The PDK used here is IHP SG13G2 with a modified .lib file: the timing, capacitance and power values were changed, while the .lef, .gds and wire RC files are unchanged. All results below are for the modified .lib, and differ from what the original PDK gives.

**config.mk**
```make
export PLATFORM = ihp-sg13g2
export DESIGN_NAME = layer_sequencer_flat
export DESIGN_NICKNAME = d
export VERILOG_FILES = /design/src/rtl/layer_sequencer_if.sv /design/src/rtl/layer_sequencer.sv /design/src/flat_wrapper.sv
export SDC_FILE = /design/constraint.sdc
export NUM_CORES = 1
export LEC_CHECK = 0
export BUFFER_PORTS_ARGS = -buffer_cell sg13g2_buf_2
export CAP_MARGIN = 20
export CORE_ASPECT_RATIO = 1.4
export CORE_MARGIN = 18
export CORE_UTILIZATION = 62
export CTS_CLUSTER_DIAMETER = 200
export DETAILED_ROUTE_END_ITERATION = 7
export LIB_FILES = /design/modified/sg13g2_stdcell_typ_1p20V_25C.lib
export PLACE_DENSITY_LB_ADDON = 0.05
export SYNTH_ARGS = -nofsm -noshare
export SYNTH_HDL_FRONTEND = slang
export SYNTH_SLANG_ARGS = --single-unit
```
**constraint.sdc**
```tcl
create_clock -name clk -period 7.2 [get_ports clk]
set_input_delay 0.72 -clock clk [delete_from_list [all_inputs] [get_ports clk]]
set_output_delay 0.72 -clock clk [all_outputs]
set_load 0.03 [all_outputs]
```
**src/rtl/layer_sequencer_if.sv**
```systemverilog
// Run-control and layer-engine bundle for layer_sequencer.
// master: sequencer side. Drives layer_start, layer_idx, buf_sel, busy,
//         capture_en, done, err and run_cycles.
// slave:  environment side. Drives start, pause, clear and layer_done.
interface layer_sequencer_if #(
  parameter int unsigned IDX_W = 5,
  parameter int unsigned CNT_W = 24
);
  logic             start;
  logic             pause;
  logic             clear;
  logic             layer_done;
  logic             layer_start;
  logic [IDX_W-1:0] layer_idx;
  logic             buf_sel;
  logic             busy;
  logic             capture_en;
  logic             done;
  logic             err;
  logic [CNT_W-1:0] run_cycles;

  modport master (
    input  start, pause, clear, layer_done,
    output layer_start, layer_idx, buf_sel, busy, capture_en, done, err, run_cycles
  );

  modport slave (
    output start, pause, clear, layer_done,
    input  layer_start, layer_idx, buf_sel, busy, capture_en, done, err, run_cycles
  );
endinterface

```
**src/rtl/layer_sequencer.sv**
```systemverilog
// Run-level controller for the SqueezeNext layer pipeline.
// Issues a one-cycle layer_start to layers 1..NUM_LAYERS in order, waiting for
// each layer_done, toggles the ping-pong buffer select between layers, trips a
// sticky error when a layer hangs, counts run cycles and pulses capture_en/done
// once when the last layer completes.
// Ports:
//   clk  - rising-edge clock
//   rst  - asynchronous active-low reset
//   bus  - layer_sequencer_if.master (start/pause/clear/layer_done in;
//          layer_start/layer_idx/buf_sel/busy/capture_en/done/err/run_cycles out)
module layer_sequencer #(
  parameter int unsigned NUM_LAYERS = 17,
  parameter int unsigned IDX_W      = 5,
  parameter int unsigned TIMEOUT    = 4096,
  parameter int unsigned CNT_W      = 24
) (
  input  logic              clk,
  input  logic              rst,
  layer_sequencer_if.master bus
);
  localparam int unsigned      WD_W     = $clog2(TIMEOUT);
  localparam logic [IDX_W-1:0] LAST_IDX = IDX_W'(NUM_LAYERS);
  localparam logic [WD_W-1:0]  WD_LAST  = WD_W'(TIMEOUT - 1);

  typedef enum logic [2:0] {
    S_IDLE,
    S_ISSUE,
    S_WAIT,
    S_NEXT,
    S_FINISH,
    S_ERROR
  } state_t;

  state_t           state;
  state_t           state_nxt;
  logic             layer_start_q;
  logic             busy_q;
  logic             capture_q;
  logic             done_q;
  logic             err_q;
  logic             buf_sel_q;
  logic [IDX_W-1:0] layer_idx_q;
  logic [CNT_W-1:0] run_cycles_q;
  logic [WD_W-1:0]  wd_q;
  logic             last_layer;
  logic             wd_expired;

  assign last_layer = (layer_idx_q == LAST_IDX);
  assign wd_expired = (wd_q == WD_LAST);

  always_ff @(posedge clk or negedge rst) begin
    if (!rst) state <= S_IDLE;
    else      state <= state_nxt;
  end

  always_comb begin
    state_nxt = state;
    unique case (state)
      S_IDLE:   if (bus.start) state_nxt = S_ISSUE;
      S_ISSUE:  state_nxt = S_WAIT;
      S_WAIT: begin
        // A done arriving on the timeout cycle still counts as a completion.
        if (bus.layer_done) state_nxt = last_layer ? S_FINISH : S_NEXT;
        else if (wd_expired) state_nxt = S_ERROR;
      end
      S_NEXT:   if (!bus.pause) state_nxt = S_ISSUE;
      S_FINISH: state_nxt = S_IDLE;
      S_ERROR:  if (bus.clear) state_nxt = S_IDLE;
      default:  state_nxt = S_IDLE;
    endcase
  end

  // Flag outputs are registered from the next state so each lines up with the
  // cycle its state occupies; index/buffer/counters update on transitions.
  always_ff @(posedge clk or negedge rst) begin
    if (!rst) begin
      layer_start_q <= 1'b0;
      busy_q        <= 1'b0;
      capture_q     <= 1'b0;
      done_q        <= 1'b0;
      err_q         <= 1'b0;
      buf_sel_q     <= 1'b0;
      layer_idx_q   <= '0;
      run_cycles_q  <= '0;
      wd_q          <= '0;
    end else begin
      layer_start_q <= (state_nxt == S_ISSUE);
      busy_q        <= (state_nxt inside {S_ISSUE, S_WAIT, S_NEXT, S_FINISH});
      capture_q     <= (state_nxt == S_FINISH);
      done_q        <= (state_nxt == S_FINISH);
      err_q         <= (state_nxt == S_ERROR);

      unique case (state)
        S_IDLE: begin
          if (bus.start) begin
            layer_idx_q <= IDX_W'(1);
            buf_sel_q   <= 1'b0;
          end
        end
        S_ISSUE: wd_q <= '0;
        S_WAIT: begin
          if (bus.layer_done) begin
            if (!last_layer) begin
              layer_idx_q <= layer_idx_q + IDX_W'(1);
              buf_sel_q   <= ~buf_sel_q;
            end
          end else if (!wd_expired) begin
            wd_q <= wd_q + WD_W'(1);
          end
        end
        S_FINISH: layer_idx_q <= '0;
        S_ERROR:  if (bus.clear) layer_idx_q <= '0;
        default: ;
      endcase

      if (state == S_IDLE && bus.start) run_cycles_q <= '0;
      else if (busy_q && run_cycles_q != '1) run_cycles_q <= run_cycles_q + CNT_W'(1);
    end
  end

  assign bus.layer_start = layer_start_q;
  assign bus.layer_idx   = layer_idx_q;
  assign bus.buf_sel     = buf_sel_q;
  assign bus.busy        = busy_q;
  assign bus.capture_en  = capture_q;
  assign bus.done        = done_q;
  assign bus.err         = err_q;
  assign bus.run_cycles  = run_cycles_q;
endmodule

```
**src/flat_wrapper.sv**
```systemverilog
// flat-port wrapper written by rule: the top's interface ports become plain ports
module layer_sequencer_flat 
#(
  parameter int unsigned NUM_LAYERS = 17,
  parameter int unsigned IDX_W      = 5,
  parameter int unsigned TIMEOUT    = 4096,
  parameter int unsigned CNT_W      = 24
)
  (clk, rst, bus_start, bus_pause, bus_clear, bus_layer_done, bus_layer_start, bus_layer_idx, bus_buf_sel, bus_busy, bus_capture_en, bus_done, bus_err, bus_run_cycles);
  layer_sequencer_if #(.IDX_W(IDX_W), .CNT_W(CNT_W)) bus_i ();
  input  logic clk;
  input  logic rst;
  input wire logic [$bits(bus_i.start)-1:0] bus_start;
  input wire logic [$bits(bus_i.pause)-1:0] bus_pause;
  input wire logic [$bits(bus_i.clear)-1:0] bus_clear;
  input wire logic [$bits(bus_i.layer_done)-1:0] bus_layer_done;
  output wire logic [$bits(bus_i.layer_start)-1:0] bus_layer_start;
  output wire logic [$bits(bus_i.layer_idx)-1:0] bus_layer_idx;
  output wire logic [$bits(bus_i.buf_sel)-1:0] bus_buf_sel;
  output wire logic [$bits(bus_i.busy)-1:0] bus_busy;
  output wire logic [$bits(bus_i.capture_en)-1:0] bus_capture_en;
  output wire logic [$bits(bus_i.done)-1:0] bus_done;
  output wire logic [$bits(bus_i.err)-1:0] bus_err;
  output wire logic [$bits(bus_i.run_cycles)-1:0] bus_run_cycles;
  assign bus_i.start = bus_start;
  assign bus_i.pause = bus_pause;
  assign bus_i.clear = bus_clear;
  assign bus_i.layer_done = bus_layer_done;
  assign bus_layer_start = bus_i.layer_start;
  assign bus_layer_idx = bus_i.layer_idx;
  assign bus_buf_sel = bus_i.buf_sel;
  assign bus_busy = bus_i.busy;
  assign bus_capture_en = bus_i.capture_en;
  assign bus_done = bus_i.done;
  assign bus_err = bus_i.err;
  assign bus_run_cycles = bus_i.run_cycles;
  layer_sequencer #(.NUM_LAYERS(NUM_LAYERS), .IDX_W(IDX_W), .TIMEOUT(TIMEOUT), .CNT_W(CNT_W)) u_core (.clk(clk), .rst(rst), .bus(bus_i));
endmodule
```
**ihp-sg13g2_excerpts/config.mk**
```make
# From ihp-sg13g2/config.mk (excerpt)
# A value set with ?= is a default, which the design's own settings replace.
export DONT_USE_CELLS += \
sg13g2_lgcp_1 \
sg13g2_sighold \
sg13g2_slgcp_1 \
sg13g2_dfrbp_2
export MIN_ROUTING_LAYER    ?= Metal2
export MAX_ROUTING_LAYER    ?= Metal5
```
**ihp-sg13g2_excerpts/tech.lef**
```lef
# From ihp-sg13g2/lef/sg13g2_tech.lef (excerpt)
LAYER Metal2
  TYPE ROUTING ;
  DIRECTION VERTICAL ;
  PITCH 0.48 ;
  WIDTH 0.20 ;
END Metal2
LAYER Metal3
  TYPE ROUTING ;
  DIRECTION HORIZONTAL ;
  PITCH 0.42 ;
  WIDTH 0.20 ;
END Metal3
LAYER Metal4
  TYPE ROUTING ;
  DIRECTION VERTICAL ;
  PITCH 0.48 ;
  WIDTH 0.20 ;
END Metal4
LAYER Metal5
  TYPE ROUTING ;
  DIRECTION HORIZONTAL ;
  PITCH 0.42 ;
  WIDTH 0.20 ;
END Metal5
# From ihp-sg13g2/lef/sg13g2_stdcell.lef (excerpt)
SITE CoreSite
  CLASS CORE ;
  SIZE 0.48 BY 3.78 ;
END CoreSite
```
**ihp-sg13g2_excerpts/setRC.tcl**
```tcl
# From ihp-sg13g2/setRC.tcl (excerpt)
# Resistance in kohm and capacitance in pF, per um of wire. Final timing uses extracted values instead.
set_layer_rc -layer Metal2 -resistance 2.53519E-03 -capacitance 1.69121E-04
set_layer_rc -layer Metal3 -resistance 1.54329E-03 -capacitance 1.82832E-04
set_layer_rc -layer Metal4 -resistance 6.31424E-04 -capacitance 1.66454E-04
set_layer_rc -layer Metal5 -resistance 6.84051E-04 -capacitance 8.57431E-05
set_wire_rc -signal -resistance 2.07259E-03 -capacitance 1.73072E-04
set_wire_rc -clock -resistance 2.48603E-03 -capacitance 1.44812E-04
```
**ihp-sg13g2_excerpts/modified/cells.lib**
```liberty
/* modified .lib: these are not the original PDK's values */
/* An excerpt, not the whole library; the values are the modified ones that the flow read. Cells:
   for some kinds of gate, the type with the most instances after synthesis of the first run. Some
   cells of the worst setup path after layout of the first run are included. Delay tables are given
   for some arcs of that path, cut to the rows and columns near its slews and loads. The other
   tables are samples, cut to their first index points. Other cells, attributes and tables are
   omitted. */
/* /design/modified/sg13g2_stdcell_typ_1p20V_25C.lib (modified) */
library (sg13g2_stdcell_typ_1p20V_25C) {
  delay_model : table_lookup;
  capacitive_load_unit (1,pf);
  leakage_power_unit : "1pW";
  time_unit : "1ns";
  voltage_unit : "1V";
  nom_voltage : 1.2;
  power_lut_template (POWER_7x7ds1) {
    variable_1 : input_transition_time;
    variable_2 : total_output_net_capacitance;
  }
  lu_table_template (TIMING_DELAY_7x7ds1) {
    variable_1 : input_net_transition;
    variable_2 : total_output_net_capacitance;
  }
  power_lut_template (passive_POWER_7x1ds1) {
    variable_1 : input_transition_time;
  }
  cell (sg13g2_a21oi_1) {
    area : 9.072;
    cell_leakage_power : 122.49;
    pin (Y) {
      direction : "output";
      function : "!((A1*A2)+B1)";
      timing () {
        related_pin : "A1";
        timing_sense : negative_unate;
        timing_type : combinational;
        cell_fall (TIMING_DELAY_7x7ds1) {
          index_1 ("0.3294, 0.6408, 1.263");
          index_2 ("0.0234, 0.039");
          values ( \
            "0.445673, 0.575947", \
            "0.588857, 0.753267", \
            "0.792983, 1.00937" \
          );
        }
      }
    }
    pin (A1) {
      direction : "input";
      capacitance : 0.00349615;
    }
    pin (A2) {
      direction : "input";
      capacitance : 0.00353741;
    }
    pin (B1) {
      direction : "input";
      capacitance : 0.00333882;
    }
  }
  cell (sg13g2_and2_1) {
    area : 9.072;
    cell_leakage_power : 122.473;
    pin (X) {
      direction : "output";
      function : "(A*B)";
      timing () {
        related_pin : "A";
        timing_sense : positive_unate;
        timing_type : combinational;
        cell_rise (TIMING_DELAY_7x7ds1) {
          index_1 ("0.0186, 0.0966, 0.174");
          index_2 ("0.001, 0.0234");
          values ( \
            "0.117347, 0.239095", \
            "0.174322, 0.297794", \
            "0.211711, 0.336645" \
          );
        }
      }
    }
    pin (A) {
      direction : "input";
      capacitance : 0.00269511;
    }
    pin (B) {
      direction : "input";
      capacitance : 0.00268829;
    }
  }
  cell (sg13g2_buf_1) {
    area : 7.2576;
    cell_leakage_power : 91.5631;
    pin (X) {
      direction : "output";
      function : "A";
      timing () {
        related_pin : "A";
        timing_sense : positive_unate;
        timing_type : combinational;
        cell_fall (TIMING_DELAY_7x7ds1) {
          index_1 ("0.174, 0.3294, 0.6408, 1.263");
          index_2 ("0.039, 0.0648");
          values ( \
            "0.317635, 0.409784", \
            "0.367283, 0.459534", \
            "0.435632, 0.527664", \
            "0.526683, 0.61932" \
          );
        }
      }
    }
    pin (A) {
      direction : "input";
      capacitance : 0.00217285;
    }
  }
  cell (sg13g2_dfrbpq_1) {
    area : 48.9888;
    cell_leakage_power : 393.097;
    pin (Q) {
      direction : "output";
      function : "IQ";
      timing () {
        related_pin : "CLK";
        timing_sense : non_unate;
        timing_type : rising_edge;
        cell_rise (TIMING_DELAY_7x7ds1) {
          index_1 ("0.0186, 0.0966");
          index_2 ("0.0234, 0.039, 0.0648");
          values ( \
            "0.418741, 0.500608, 0.636442", \
            "0.490837, 0.572923, 0.708081" \
          );
        }
      }
    }
    pin (CLK) {
      direction : "input";
      capacitance : 0.00254811;
      internal_power () {
        rise_power (passive_POWER_7x1ds1) {
          index_1 ("0.0186, 0.0966");
          values ( \
            "0.00817463, 0.00788877" \
          );
        }
      }
    }
    pin (D) {
      direction : "input";
      capacitance : 0.00130605;
    }
    pin (RESET_B) {
      direction : "input";
      capacitance : 0.00467973;
    }
    ff (IQ,IQN) {
      clear : "RESET_B'";
      clocked_on : "CLK";
      next_state : "D";
    }
  }
  cell (sg13g2_inv_1) {
    area : 5.4432;
    cell_leakage_power : 51.0326;
    pin (Y) {
      direction : "output";
      function : "!(A)";
      timing () {
        related_pin : "A";
        timing_sense : negative_unate;
        timing_type : combinational;
        cell_fall (TIMING_DELAY_7x7ds1) {
          index_1 ("0.174, 0.3294");
          index_2 ("0.0234, 0.039");
          values ( \
            "0.153414, 0.198134", \
            "0.204868, 0.262558" \
          );
        }
      }
    }
    pin (A) {
      direction : "input";
      capacitance : 0.00361299;
    }
  }
  cell (sg13g2_mux2_1) {
    area : 18.144;
    cell_leakage_power : 241.412;
    pin (X) {
      direction : "output";
      function : "(!S*A0)+(S*A1)";
      timing () {
        related_pin : "A1";
        timing_sense : positive_unate;
        timing_type : combinational;
        cell_fall (TIMING_DELAY_7x7ds1) {
          index_1 ("0.0966, 0.174, 0.3294, 0.6408");
          index_2 ("0.001, 0.0234");
          values ( \
            "0.211027, 0.335277", \
            "0.250426, 0.378161", \
            "0.309214, 0.445742", \
            "0.392029, 0.545653" \
          );
        }
      }
    }
    pin (A0) {
      direction : "input";
      capacitance : 0.00333666;
    }
    pin (A1) {
      direction : "input";
      capacitance : 0.00346153;
    }
    pin (S) {
      direction : "input";
      capacitance : 0.00606037;
    }
  }
  cell (sg13g2_nand2_1) {
    area : 7.2576;
    cell_leakage_power : 68.2463;
    pin (Y) {
      direction : "output";
      function : "!(A*B)";
      timing () {
        related_pin : "A";
        timing_sense : negative_unate;
        timing_type : combinational;
        cell_rise (TIMING_DELAY_7x7ds1) {
          index_1 ("0.0186, 0.0966, 0.174");
          index_2 ("0.001, 0.0234");
          values ( \
            "0.0281703, 0.107707", \
            "0.0541949, 0.160596", \
            "0.0671823, 0.202502" \
          );
        }
      }
    }
    pin (A) {
      direction : "input";
      capacitance : 0.00320338;
    }
    pin (B) {
      direction : "input";
      capacitance : 0.00330571;
    }
  }
  cell (sg13g2_nor2_1) {
    area : 7.2576;
    cell_leakage_power : 58.0465;
    pin (Y) {
      direction : "output";
      function : "!(A+B)";
    }
    pin (A) {
      direction : "input";
      capacitance : 0.00297987;
    }
    pin (B) {
      direction : "input";
      capacitance : 0.00286068;
    }
  }
  cell (sg13g2_nor3_2) {
    area : 16.3296;
    pin (Y) {
      direction : "output";
      function : "!(A+B+C)";
      timing () {
        related_pin : "A";
        timing_sense : negative_unate;
        timing_type : combinational;
        cell_rise (TIMING_DELAY_7x7ds1) {
          index_1 ("0.0186, 0.0966, 0.174, 0.3294");
          index_2 ("0.001, 0.0468, 0.078");
          values ( \
            "0.12428, 0.488633, 0.733056", \
            "0.168905, 0.53733, 0.782638", \
            "0.1954, 0.576022, 0.821401", \
            "0.228789, 0.645789, 0.895164" \
          );
        }
      }
    }
    pin (A) {
      direction : "input";
      capacitance : 0.0056445;
    }
    pin (B) {
      direction : "input";
      capacitance : 0.00563676;
    }
    pin (C) {
      direction : "input";
      capacitance : 0.00546041;
    }
  }
  cell (sg13g2_o21ai_1) {
    area : 9.072;
    cell_leakage_power : 105.111;
    pin (Y) {
      direction : "output";
      function : "!((A1+A2)*B1)";
      timing () {
        related_pin : "A1";
        timing_sense : negative_unate;
        timing_type : combinational;
        cell_rise (TIMING_DELAY_7x7ds1) {
          index_1 ("0.0186, 0.0966, 0.174");
          index_2 ("0.001, 0.0234");
          values ( \
            "0.0688467, 0.230336", \
            "0.0982087, 0.263713", \
            "0.117301, 0.292278" \
          );
        }
      }
      internal_power () {
        related_pin : "B1";
        rise_power (POWER_7x7ds1) {
          index_1 ("0.0186, 0.0966, 0.174");
          index_2 ("0.001, 0.0234, 0.039");
          values ( \
            "0.00131187, 0.00170969, 0.00170378", \
            "0.00119306, 0.00152686, 0.00155704", \
            "0.00130792, 0.0014148, 0.00152043" \
          );
        }
      }
    }
    pin (A1) {
      direction : "input";
      capacitance : 0.00364127;
    }
    pin (A2) {
      direction : "input";
      capacitance : 0.00360785;
    }
    pin (B1) {
      direction : "input";
      capacitance : 0.0034664;
    }
  }
  cell (sg13g2_or4_1) {
    area : 14.5152;
    cell_leakage_power : 105.493;
    pin (X) {
      direction : "output";
      function : "(A+B+C+D)";
      timing () {
        related_pin : "A";
        timing_sense : positive_unate;
        timing_type : combinational;
        cell_rise (TIMING_DELAY_7x7ds1) {
          index_1 ("0.0186, 0.0966");
          index_2 ("0.001, 0.0234");
          values ( \
            "0.105378, 0.214018", \
            "0.172583, 0.280984" \
          );
        }
      }
    }
    pin (A) {
      direction : "input";
      capacitance : 0.00219967;
    }
    pin (B) {
      direction : "input";
      capacitance : 0.00212258;
    }
    pin (C) {
      direction : "input";
      capacitance : 0.00209473;
    }
    pin (D) {
      direction : "input";
      capacitance : 0.00202495;
    }
  }
  cell (sg13g2_xnor2_1) {
    area : 14.5152;
    cell_leakage_power : 134.389;
    pin (Y) {
      direction : "output";
      function : "!(A^B)";
      timing () {
        related_pin : "A";
        timing_sense : non_unate;
        timing_type : combinational;
        cell_rise (TIMING_DELAY_7x7ds1) {
          index_1 ("0.0186, 0.0966");
          index_2 ("0.001, 0.0234");
          values ( \
            "0.0598357, 0.205057", \
            "0.0901316, 0.240441" \
          );
        }
      }
      internal_power () {
        related_pin : "B";
        rise_power (POWER_7x7ds1) {
          index_1 ("0.0186, 0.0966");
          index_2 ("0.001, 0.0234");
          values ( \
            "0.00509098, 0.00506982", \
            "0.00487518, 0.00497608" \
          );
        }
      }
    }
    pin (A) {
      direction : "input";
      capacitance : 0.00511583;
    }
    pin (B) {
      direction : "input";
      capacitance : 0.00463036;
    }
  }
}
```
# results with the modified .lib
### Yosys cells after proc, flatten, opt, wreduce, memory -nomap -nowiden

Cells that the tools add are included.

* flip-flop bits (word level): 49
* input bits: 6
* latch bits: 0
* output and inout port bits: 35
* memories: 0
* ROM bits: 0
* bits in writable memories: 0

* $mul: 0
* magnitude comparators: 0
* eq/ne operators: 19
* div/mod/pow operators: 0
* bitwise operators: 1
* reduce and logical (&&, ||, !) cells: 11
* shifts and indexed selects: 0
* add/sub/neg operators: 3
* multiplexer cells: 21

Operators by type and width (count)
* two-way mux 24 bit: 2
* adder 24 x 1 -> 24 bit (second input constant): 1
* two-way mux 12 bit: 2
* inequality test 24 bit (second input constant): 1
* case mux 12 bit (2 select lines): 1
* two-way mux 5 bit: 4
* case mux 5 bit (4 select lines): 1
* two-way mux 3 bit: 6
* case mux 3 bit (5 select lines): 1
* adder 12 x 1 -> 12 bit (second input constant): 1
* == test 12 bit (second input constant): 1
* == test 3 x 2 -> 1 bit (second input constant): 4
* == test 3 bit (second input constant): 4
* inequality test 2 bit (second input constant): 6
* nonzero test 4 bit: 2
* == test 3 x 1 -> 1 bit (second input constant): 2
* nonzero test 2 bit: 3
* adder 5 x 1 -> 5 bit (second input constant): 1
* == test 5 bit (second input constant): 1
* AND reduction 5 bit: 1
* AND reduction 4 bit: 1
* zero test 3 bit: 1
* two-way mux 1 bit: 3
* AND reduction 3 bit: 1
* 3 further kinds: 4

### Longest topological paths before layout

Gate-level depths: netlist of the first run.

* depth after elaboration: 6
* mapped depth: 8
* gate-level depth less buffers: 5

### Worst setup path after synthesis of the first run

OpenSTA, ideal clock, no wires.

* path type: reg-to-reg
* start: reg u_core.run_cycles_q[1], in the netlist u_core.bus.run_cycles[1]
* end: reg u_core.run_cycles_q[21], in the netlist u_core.bus.run_cycles[21]
* stages on the path, launching flop included: 8
* period minus slack after synthesis: 2.585 ns
* required time: 6.912 ns
* slack: 4.615 ns
* arrival: 2.297 ns
* cells stage by stage: dfrbpq_1 and4_1 buf_2 nand4_1 buf_4 nor3_2 and4_1 nor3_1

* cells in the longest elaborated chain, start to end: 3
* elaborated cells on any way between the ends: 6
* those cells by class: 1 x add/sub; 1 x eq/ne; 2 x mux; 2 x reduce/logical

Ends and longest elaborated chain
* from (decl): line layer_sequencer.sv:43 `logic [CNT_W-1:0] run_cycles_q;`
* from (signal assigned): line layer_sequencer.sv:117 `else if (busy_q && run_cycles_q != '1) run_cycles_q <= run_cycles_q + CNT_W'(1);`
* adder 24 x 1 -> 24 bit / inequality test 24 bit (equally long branches): line layer_sequencer.sv:117
* two-way mux 24 bit / logical AND 1 bit (equally long branches): line layer_sequencer.sv:117
* two-way mux 24 bit / nonzero test 2 bit (equally long branches)

Several ways; a longest one is shown, not always the timed one. The select of a mux whose other input is x is not followed.
A chain may end at the register's enable or synchronous reset.

### Worst setup path in the final report of the first run

* start: reg u_core.state[1]
* end: reg u_core.wd_q[0]

* cells in the longest elaborated chain, start to end: 3
* elaborated cells on any way between the ends: 7
* those cells by class: 4 x eq/ne; 1 x mux; 2 x reduce/logical

Ends and longest elaborated chain
* from (decl): line layer_sequencer.sv:34 `state_t state;`
* from (signal assigned): line layer_sequencer.sv:53 `else state <= state_nxt;`
* == test 3 x 2 -> 1 bit / == test 3 x 1 -> 1 bit (equally long branches): line layer_sequencer.sv:93 `unique case (state)`
* inequality test 2 bit (no line) / nonzero test 2 bit (equally long branches)
* AND reduction 3 bit (no line)
* to (signal assigned): line layer_sequencer.sv:108 `wd_q <= wd_q + WD_W'(1);`
* to (decl): line layer_sequencer.sv:44 `logic [WD_W-1:0] wd_q;`

Several ways; a longest one is shown, not always the timed one.

### Cells and area after synthesis of the first run, for the excerpt's cell types

Cells by type
* dfrbpq_1: count 49, total area 2400.5 um2
* o21ai_1: count 33, total area 299.4 um2
* nor2_1: count 29, total area 210.5 um2
* nand2_1: count 21, total area 152.4 um2
* a21oi_1: count 20, total area 181.4 um2
* xnor2_1: count 17, total area 246.8 um2
* inv_1: count 13, total area 70.8 um2
* and2_1: count 11, total area 99.8 um2
* buf_1: count 6, total area 43.5 um2
* mux2_1: count 4, total area 72.6 um2
* nor3_2: count 3, total area 49.0 um2
* or4_1: count 2, total area 29.0 um2
* other types (19): count 93, total area 1045.0 um2
* all cells: count 301, total area 4900.6 um2

### Worst setup path after layout of the first run, arc by arc

Extracted parasitics: loads include the wires, and delays are computed at the effective capacitance, not at the whole load.

* path type: reg-to-reg
* clock arrival at the launching flip-flop: 0.3966 ns

Arcs
* dfrbpq_1: timing arc CLK to Q, edge in and out rise to rise, input wire delay 0.0000 ns, input slew 0.0814 ns, load capacitance 0.0383 pF, arc delay 0.5546 ns, arrival at the output 0.9511 ns
* inv_1: timing arc A to Y, edge in and out rise to fall, input wire delay 0.0010 ns, input slew 0.3030 ns, load capacitance 0.0319 pF, arc delay 0.2261 ns, arrival at the output 1.1782 ns
* nor3_2: timing arc A to Y, edge in and out fall to rise, input wire delay 0.0001 ns, input slew 0.1634 ns, load capacitance 0.0371 pF, arc delay 0.4894 ns, arrival at the output 1.6678 ns
* a21oi_1: timing arc A1 to Y, edge in and out rise to fall, input wire delay 0.0010 ns, input slew 0.4755 ns, load capacitance 0.0238 pF, arc delay 0.5164 ns, arrival at the output 2.1852 ns
* buf_1: timing arc A to X, edge in and out fall to fall, input wire delay 0.0002 ns, input slew 0.3805 ns, load capacitance 0.0442 pF, arc delay 0.3964 ns, arrival at the output 2.5818 ns
* mux2_1: timing arc A1 to X, edge in and out fall to fall, input wire delay 0.0010 ns, input slew 0.2301 ns, load capacitance 0.0030 pF, arc delay 0.2830 ns, arrival at the output 2.8658 ns

* arrival: 2.8658 ns
* required time: 7.3732 ns
* slack: 4.5074 ns

# results with the modified .lib
==> results_dict.tcl, run 1 <==
set metrics [dict create \
    cts_buffers 9 \
    slew_viol_final 0 \
    holdPathStages 2 \
    final_core_util 0.713 \
    rows 27 \
    syn-mean-instance-area_um2 16.3 \
    cp_data_required_time_ns 7.37 \
    antenna_found_initial 0 \
    synth_area_mm2 0.00490 \
    grt.total_usage 0.0782 \
    clk_pin_slew_ns 0.08 \
    yosysSeqAreaShare 0.490 \
    final_common_cell "dfrbpq_1" \
    core_area_mm2 0.00764 \
    yosys.area.top_type "dfrbpq_1" \
    finalClockSkew_ns 0.0134 \
    syn_to_final_growth_pct 11.1 \
    start_kind "register" \
    max-vdd-ir-drop_mv 1.12 \
    wl_metal3_mm 3.31 \
    metal4_length_um 266 \
    status "complete, no violations" \
    io_buffers 40 \
    drive_above_1_share 0.186 \
    finalHoldViolCount 0 \
    rr_worst_depth 5 \
    max_stage_delay_ns 0.55 \
    taps 0 \
    synth_flop_cell "dfrbpq_1" \
    min_path_type "register to register" \
    start_util 0.641 \
    cts_sinks 49 \
    rsz0062_at_grt "false" \
    cts_tree "built" \
    finalNetCount 362 \
    gp_congestion 0.457 \
    grt_pass1_wl_mm 13.9 \
    synthCells 301 \
    final_cell_mix "dfrbpq_1, buf_2, o21ai_1, nor2_1, nand2_1" \
    leakage_nw 146 \
    worstSetupPathType "register to register" \
    slowest_stage "dfrbpq_1" \
    antenna_cells 0 \
    max_freq_ghz 0.371 \
    powerDensity_mw_per_mm2 111 \
    synth-seq-cells 49 \
    vias 2347 \
    htree_levels 3 \
    ctsResizeCount 0 \
    relSlewSlack 0.784 \
    ant_nets 0 \
    dp_hpwl_mm 6.31 \
    synthTopCellsByArea "dfrbpq_1, o21ai_1, xnor2_1, nor2_1, a21oi_1" \
    drt-metal2-wl_mm 4.71 \
    cp.arrival_ns 2.87 \
    hold_start "u_core.wd_q[11]$_DFFE_PN0P_" \
    grt_max_degree 9 \
    whs_ns 0.575 \
    clock_path_buffers 2 \
    post-route-drc-count 0 \
    setup_viol 0 \
    syn-num-nets 307 \
    grt_pass1_vias 2259 \
    reg2reg_setup_slack_ns 4.51 \
    boundaryPins 41 \
    synth_top_area_frac 0.490 \
    cts-root-buf "buf_4" \
    gr-total-overflow 0 \
    cts_hold_buf 0 \
    via_per_inst 6.50 \
    insertion_delay_ns 0.40 \
    maxCapViolCount 0 \
    drv_fanout 0 \
    ys_types 31 \
    drt_iter0_drc 162 \
    die_w_um 111 \
    timing.final.crit_share 0.374 \
    tightest_slew_ns 0.542 \
    p_total_w 0.000606 \
    rr_endpoint "u_core.wd_q[0]$_DFFE_PN0P_" \
    wl_per_cell_um 23.0 \
    die_area_mm2 0.0157 \
    period_needed_ns 2.69 \
    drt_first_pass_iters 4 \
    reg2reg_from "u_core.state[1]$_DFF_PN0_" \
    crit_chain "inv_1, nor3_2, a21oi_1, buf_1, mux2_1" \
    die_h_um 141 \
    yosysWarningCount 1 \
    setup_tns_ns 0 \
    routed_wl_mm 8.29 \
    postCtsSetupBuffers 0 \
    whs_endpoint "u_core.wd_q[11]$_DFFE_PN0P_" \
    end_kind "register" \
    crit_fanout 8 \
]
-- flip-flops by register name (all words and copies together) (netlist names) --
name,flops
u_core.bus.layer_start,1
u_core.bus.buf_sel,1
u_core.bus.err,1
u_core.bus.run_cycles,24
u_core.bus.capture_en,1
u_core.wd_q,12
u_core.bus.busy,1
u_core.bus.layer_idx,5
u_core.state,3
-- kinds of logic (layout without fill, tap and decap cells) --
group	after synthesis	after routing	synth area share
and+or+nand+nor	141	141	0.277
AOI/OAI and AO/OA	63	63	0.125
DFF	49	49	0.490
buffers and inverters	27	87	0.0433
xor gates and xnor gates	17	17	0.0504
muxes	4	4	0.0148
-- synth_stat cells, drive strengths merged (7+ instances only) --
master and number:
nand4 12, o21ai 33, nor3 15, and2 11
inv 13, xnor2 17, nand3 10, dfrbpq 49
nand2 21, a21oi 21, and4 9, nor2 35
and3 7, buf 14
-- critical path, delay by kind of cell (launching register included) --
kind	cells	cell delay, ns
buf+inv	2	0.63
flops	1	0.55
compound gates	1	0.52
simple gates	1	0.49
mux	1	0.28
-- worst max path at each step --
stage                     cells after the start                                  from                                     to
after floorplan                               7  u_core.bus.run_cycles[1]$_DFFE_PN0P_  u_core.bus.run_cycles[21]$_DFFE_PN0P_
after global placement                        5                        bus_layer_done             u_core.wd_q[0]$_DFFE_PN0P_
after detailed placement                      5                        bus_layer_done             u_core.wd_q[0]$_DFFE_PN0P_
after CTS                                     5             u_core.state[1]$_DFF_PN0_             u_core.wd_q[0]$_DFFE_PN0P_
after global routing                          5             u_core.state[1]$_DFF_PN0_             u_core.wd_q[0]$_DFFE_PN0P_
final                                         5             u_core.state[1]$_DFF_PN0_             u_core.wd_q[0]$_DFFE_PN0P_
-- power breakdown --
part / internal, W / switching (W) / total (W)
logic: 0.0000472 / 0.000125 / 0.000172
registers: 0.000307 / 0.0000271 / 0.000334
clock network: 0.0000422 / 0.0000573 / 0.0000996
total: 0.000397 / 0.000209 / 0.000606
-- area by class of cell --
type	count	area (um2)
sequential	49	2400
multi-input combinational	225	2290
fill	371	2200
timing repair buffer	58	494
clock buffer	16	194
inverter	13	70.8
-- per-layer routing --
metal / GRT usage / vias up / part of all wire
Metal1: - / 1216 / -
Metal2: 0.226 / 1079 / 0.57
Metal3: 0.103 / 52 / 0.40
Metal4: 0 / 0 / 0.032
Metal5: 0 / - / 0
-- per-stage QoR --
step,setup slack [ns],instances,instance area (um2)
floorplan,4.61,301,4900
global placement,4.56,345,5250
detailed placement,4.52,345,5250
CTS,4.55,361,5450
global route,4.24,361,5450
finish,4.51,361,5450
No activity file was read; power rests on OpenSTA's default activity.
==> run 2, diff against run 1 <==
- ABC_AREA: unset -> 1
- CORE_UTILIZATION: 62 -> 57
- clock period: 7.2 -> 2.8 ns (I/O delays scaled with it)
# results with the modified .lib
==> results_dict.tcl, run 2 <==
set metrics [dict create \
    reg2reg_from "u_core.bus.run_cycles[2]$_DFFE_PN0P_" \
    post-route-drc-count 0 \
    maxCapViolCount 0 \
    core_area_mm2 0.00823 \
    power_frac_seq 0.491 \
    powerDensity_mw_per_mm2 297 \
    antenna_found_initial 0 \
    slowest_stage "dfrbpq_2" \
    io_buffers 40 \
    syn-num-nets 366 \
    final_cell_mix "inv_1, nand2_1, buf_1, buf_2, dfrbpq_1" \
    grt_max_degree 9 \
    finalNetCount 474 \
    layout.cells.non_filler 473 \
    syn-mean-instance-area_um2 13.6 \
    wl_per_cell_um 19.6 \
    synth-seq-cells 49 \
    status "complete, but fails checks" \
    synth_area_mm2 0.00491 \
    grt.total_usage 0.0768 \
    synth_top_area_frac 0.489 \
    synth_flop_cell "dfrbpq_1" \
    multi_input_area_mm2 0.00201 \
    path_common_cell "nand4_1" \
    synth.top_cells.by_count "inv_1, nand2_1, dfrbpq_1" \
    placed_cells 431 \
    critical_path.top_delay_family "simple AND/OR/NAND/NOR gates" \
    vias 2600 \
    final_core_util 0.730 \
    cts-root-buf "buf_4" \
    routed_wl_mm 9.27 \
    leakage_nw 151 \
    fin_ws_ns -0.00388 \
    p_total_w 0.00179 \
    drv_fanout 0 \
    ys_types 25 \
    drt_first_pass_iters 4 \
    holdPathStages 3 \
    end_kind "register" \
    gr-total-overflow 0 \
    yosysSeqAreaShare 0.489 \
    finalHoldViolCount 0 \
    rr_endpoint "u_core.bus.run_cycles[15]$_DFFE_PN0P_" \
    grt_pass1_vias 2425 \
    rsz0062_at_grt "true" \
    cts_sinks 49 \
    cts_tree "built" \
    boundaryPins 41 \
    slew_viol_final 0 \
    rows 28 \
    ant_nets 0 \
    violations "negative setup slack" \
    dp_hpwl_mm 6.85 \
    power.internal_w 0.00111 \
    cp_data_required_time_ns 2.96 \
    p_sw_w 0.000675 \
    cp.arrival_ns 2.96 \
    p_sw_frac 0.378 \
    drt_iter0_drc 165 \
    relSlewSlack 0.819 \
    drive_above_1_share 0.197 \
    dp_slack_ns 0.0271 \
    crit_buf_inv 6 \
    combPwrFrac 0.366 \
    antenna_cells 0 \
    taps 0 \
    reg2reg_setup_slack_ns -0.004 \
    tightest_slew_ns 0.455 \
    seq_area_mm2 0.00241 \
    min_path_type "primary input to register" \
    die_w_um 114 \
    synth_most_common_cell "inv_1" \
    timing.final.crit_share 1.00 \
    via_per_inst 5.50 \
    critPathLaunch "u_core.bus.run_cycles[2]$_DFFE_PN0P_" \
    drt-metal2-wl_mm 5.32 \
    rr_worst_depth 14 \
    grt_pass1_wl_mm 14.4 \
    worstSetupPathType "register to register" \
    final_common_cell "inv_1" \
    yosysWarningCount 1 \
    start_util 0.597 \
    nFillCells 419 \
    max_stage_delay_ns 0.41 \
    die_h_um 146 \
    wl_metal3_mm 3.50 \
    max-vdd-ir-drop_mv 4.51 \
    crit_chain "buf_1, nand4_1, inv_1, nand4_1, inv_1, nand4_1, inv_1, nand4_1, inv_1, nand4_1, o21ai_1, nand2_2, buf_8, o21ai_1" \
    largest_register_ff_count 24 \
    p_clk_frac 0.143 \
    synthCells 360 \
    setup_viol 1 \
    highest_layer "Metal4" \
    metal4_length_um 455 \
    clock_path_buffers 2 \
    max_freq_ghz 0.357 \
    crit_fanout 8 \
    clk_pin_slew_ns 0.08 \
    cp.depth 14 \
    start_kind "register" \
    yosys.area.top_type "dfrbpq_1" \
    cts_buffers 9 \
    synthTopCellsByArea "dfrbpq_1, nand2_1, inv_1, nand3_1, o21ai_1" \
    period_needed_ns 2.80 \
    syn_to_final_growth_pct 22.2 \
    insertion_delay_ns 0.40 \
    finalClockSkew_ns 0.0109 \
    crit_path_end "u_core.bus.run_cycles[15]$_DFFE_PN0P_" \
    htree_levels 3 \
    gp_congestion 0.470 \
    die_area_mm2 0.0167 \
]
-- run 2: cell types whose count changed in the layout (fill, tap and decap cells not counted), sizes merged, moves of 12 or more --
| cell | previous run | this run |
|---|---|---|
| nor3 | 15 | 3 |
| nor2 | 35 | 10 |
| nand2 | 21 | 75 |
| buf | 74 | 122 |
| a21oi | 21 | 6 |
| inv | 13 | 83 |
| nand3 | 10 | 36 |
| nand2b | 5 | 22 |
-- run 2: logic make-up (layout without fill, tap and decap cells) --
group | count (synthesis) | count (layout) | synth area share
and+or+nand+nor | 173 | 173 | 0.304
DFF | 49 | 49 | 0.489
buffers and inverters | 92 | 205 | 0.112
AOI/OAI and AO/OA | 38 | 38 | 0.0716
xor gates and xnor gates | 8 | 8 | 0.0236
-- run 2: how the worst min path moves through the flow --
stage	from	end	slack (ns)
finish	bus_pause	u_core.state[1]$_DFF_PN0_	0.23
global route	bus_pause	u_core.state[1]$_DFF_PN0_	0.19
CTS	bus_pause	u_core.state[1]$_DFF_PN0_	0.20
detailed placement	u_core.wd_q[10]$_DFFE_PN0P_	u_core.wd_q[10]$_DFFE_PN0P_	0.51
global placement	u_core.wd_q[10]$_DFFE_PN0P_	u_core.wd_q[10]$_DFFE_PN0P_	0.51
floorplan	rst	u_core.bus.buf_sel$_DFFE_PN0P_	0.46
-- run 2: power groups by stage --
stage                     clock, W  combinational (W)  sequential [W]
after detailed placement         0           0.000581        0.000892
after global routing      0.000294           0.000725        0.000885
after global placement           0           0.000568        0.000889
after CTS                 0.000268           0.000581        0.000876
after floorplan                  0           0.000329        0.000952
final                     0.000255           0.000653        0.000876
-- run 2: worst reg2reg max path: cells and delay by family, from the launching register on --
kind                   cells  stage delay [ns]
AO/OA/AOI/OAI              2             0.42
buffers and inverters      6             0.69
flip-flops                 1             0.41
AND/OR/NAND/NOR            6             1.05
-- run 2: routing by layer --
metal   GRT usage  up-vias
Metal1          -     1393
Metal2      0.213     1120
Metal3      0.104       87
Metal4          0        0
Metal5          0        -
-- run 2: per-stage QoR --
| stage | cell area (um2) | setup TNS, ns | hold slack (ns) |
|---|---|---|---|
| finish | 6010 | -0.00388 | 0.225 |
| global placement | 5500 | 0 | 0.505 |
| detailed placement | 5500 | 0 | 0.511 |
| global route | 6010 | -5.08 | 0.193 |
| floorplan | 4920 | 0 | 0.463 |
| CTS | 5690 | 0 | 0.197 |
-- run 2: cell type report --
| cell class | count | share of cell area |
|---|---|---|
| inverter | 83 | 0.0761 |
| sequential | 49 | 0.402 |
| clock buffer | 16 | 0.0323 |
| timing repair buffer | 106 | 0.156 |
| multi-input combinational | 219 | 0.334 |
-- run 2: what timing repair did --
action / CTS / global route
pin swaps: 0 / 11
setup endpoints to repair: 6 / 41
hold buffers: 0 / 0
gates resized for setup: 1 / 28
setup buffers: 0 / 26
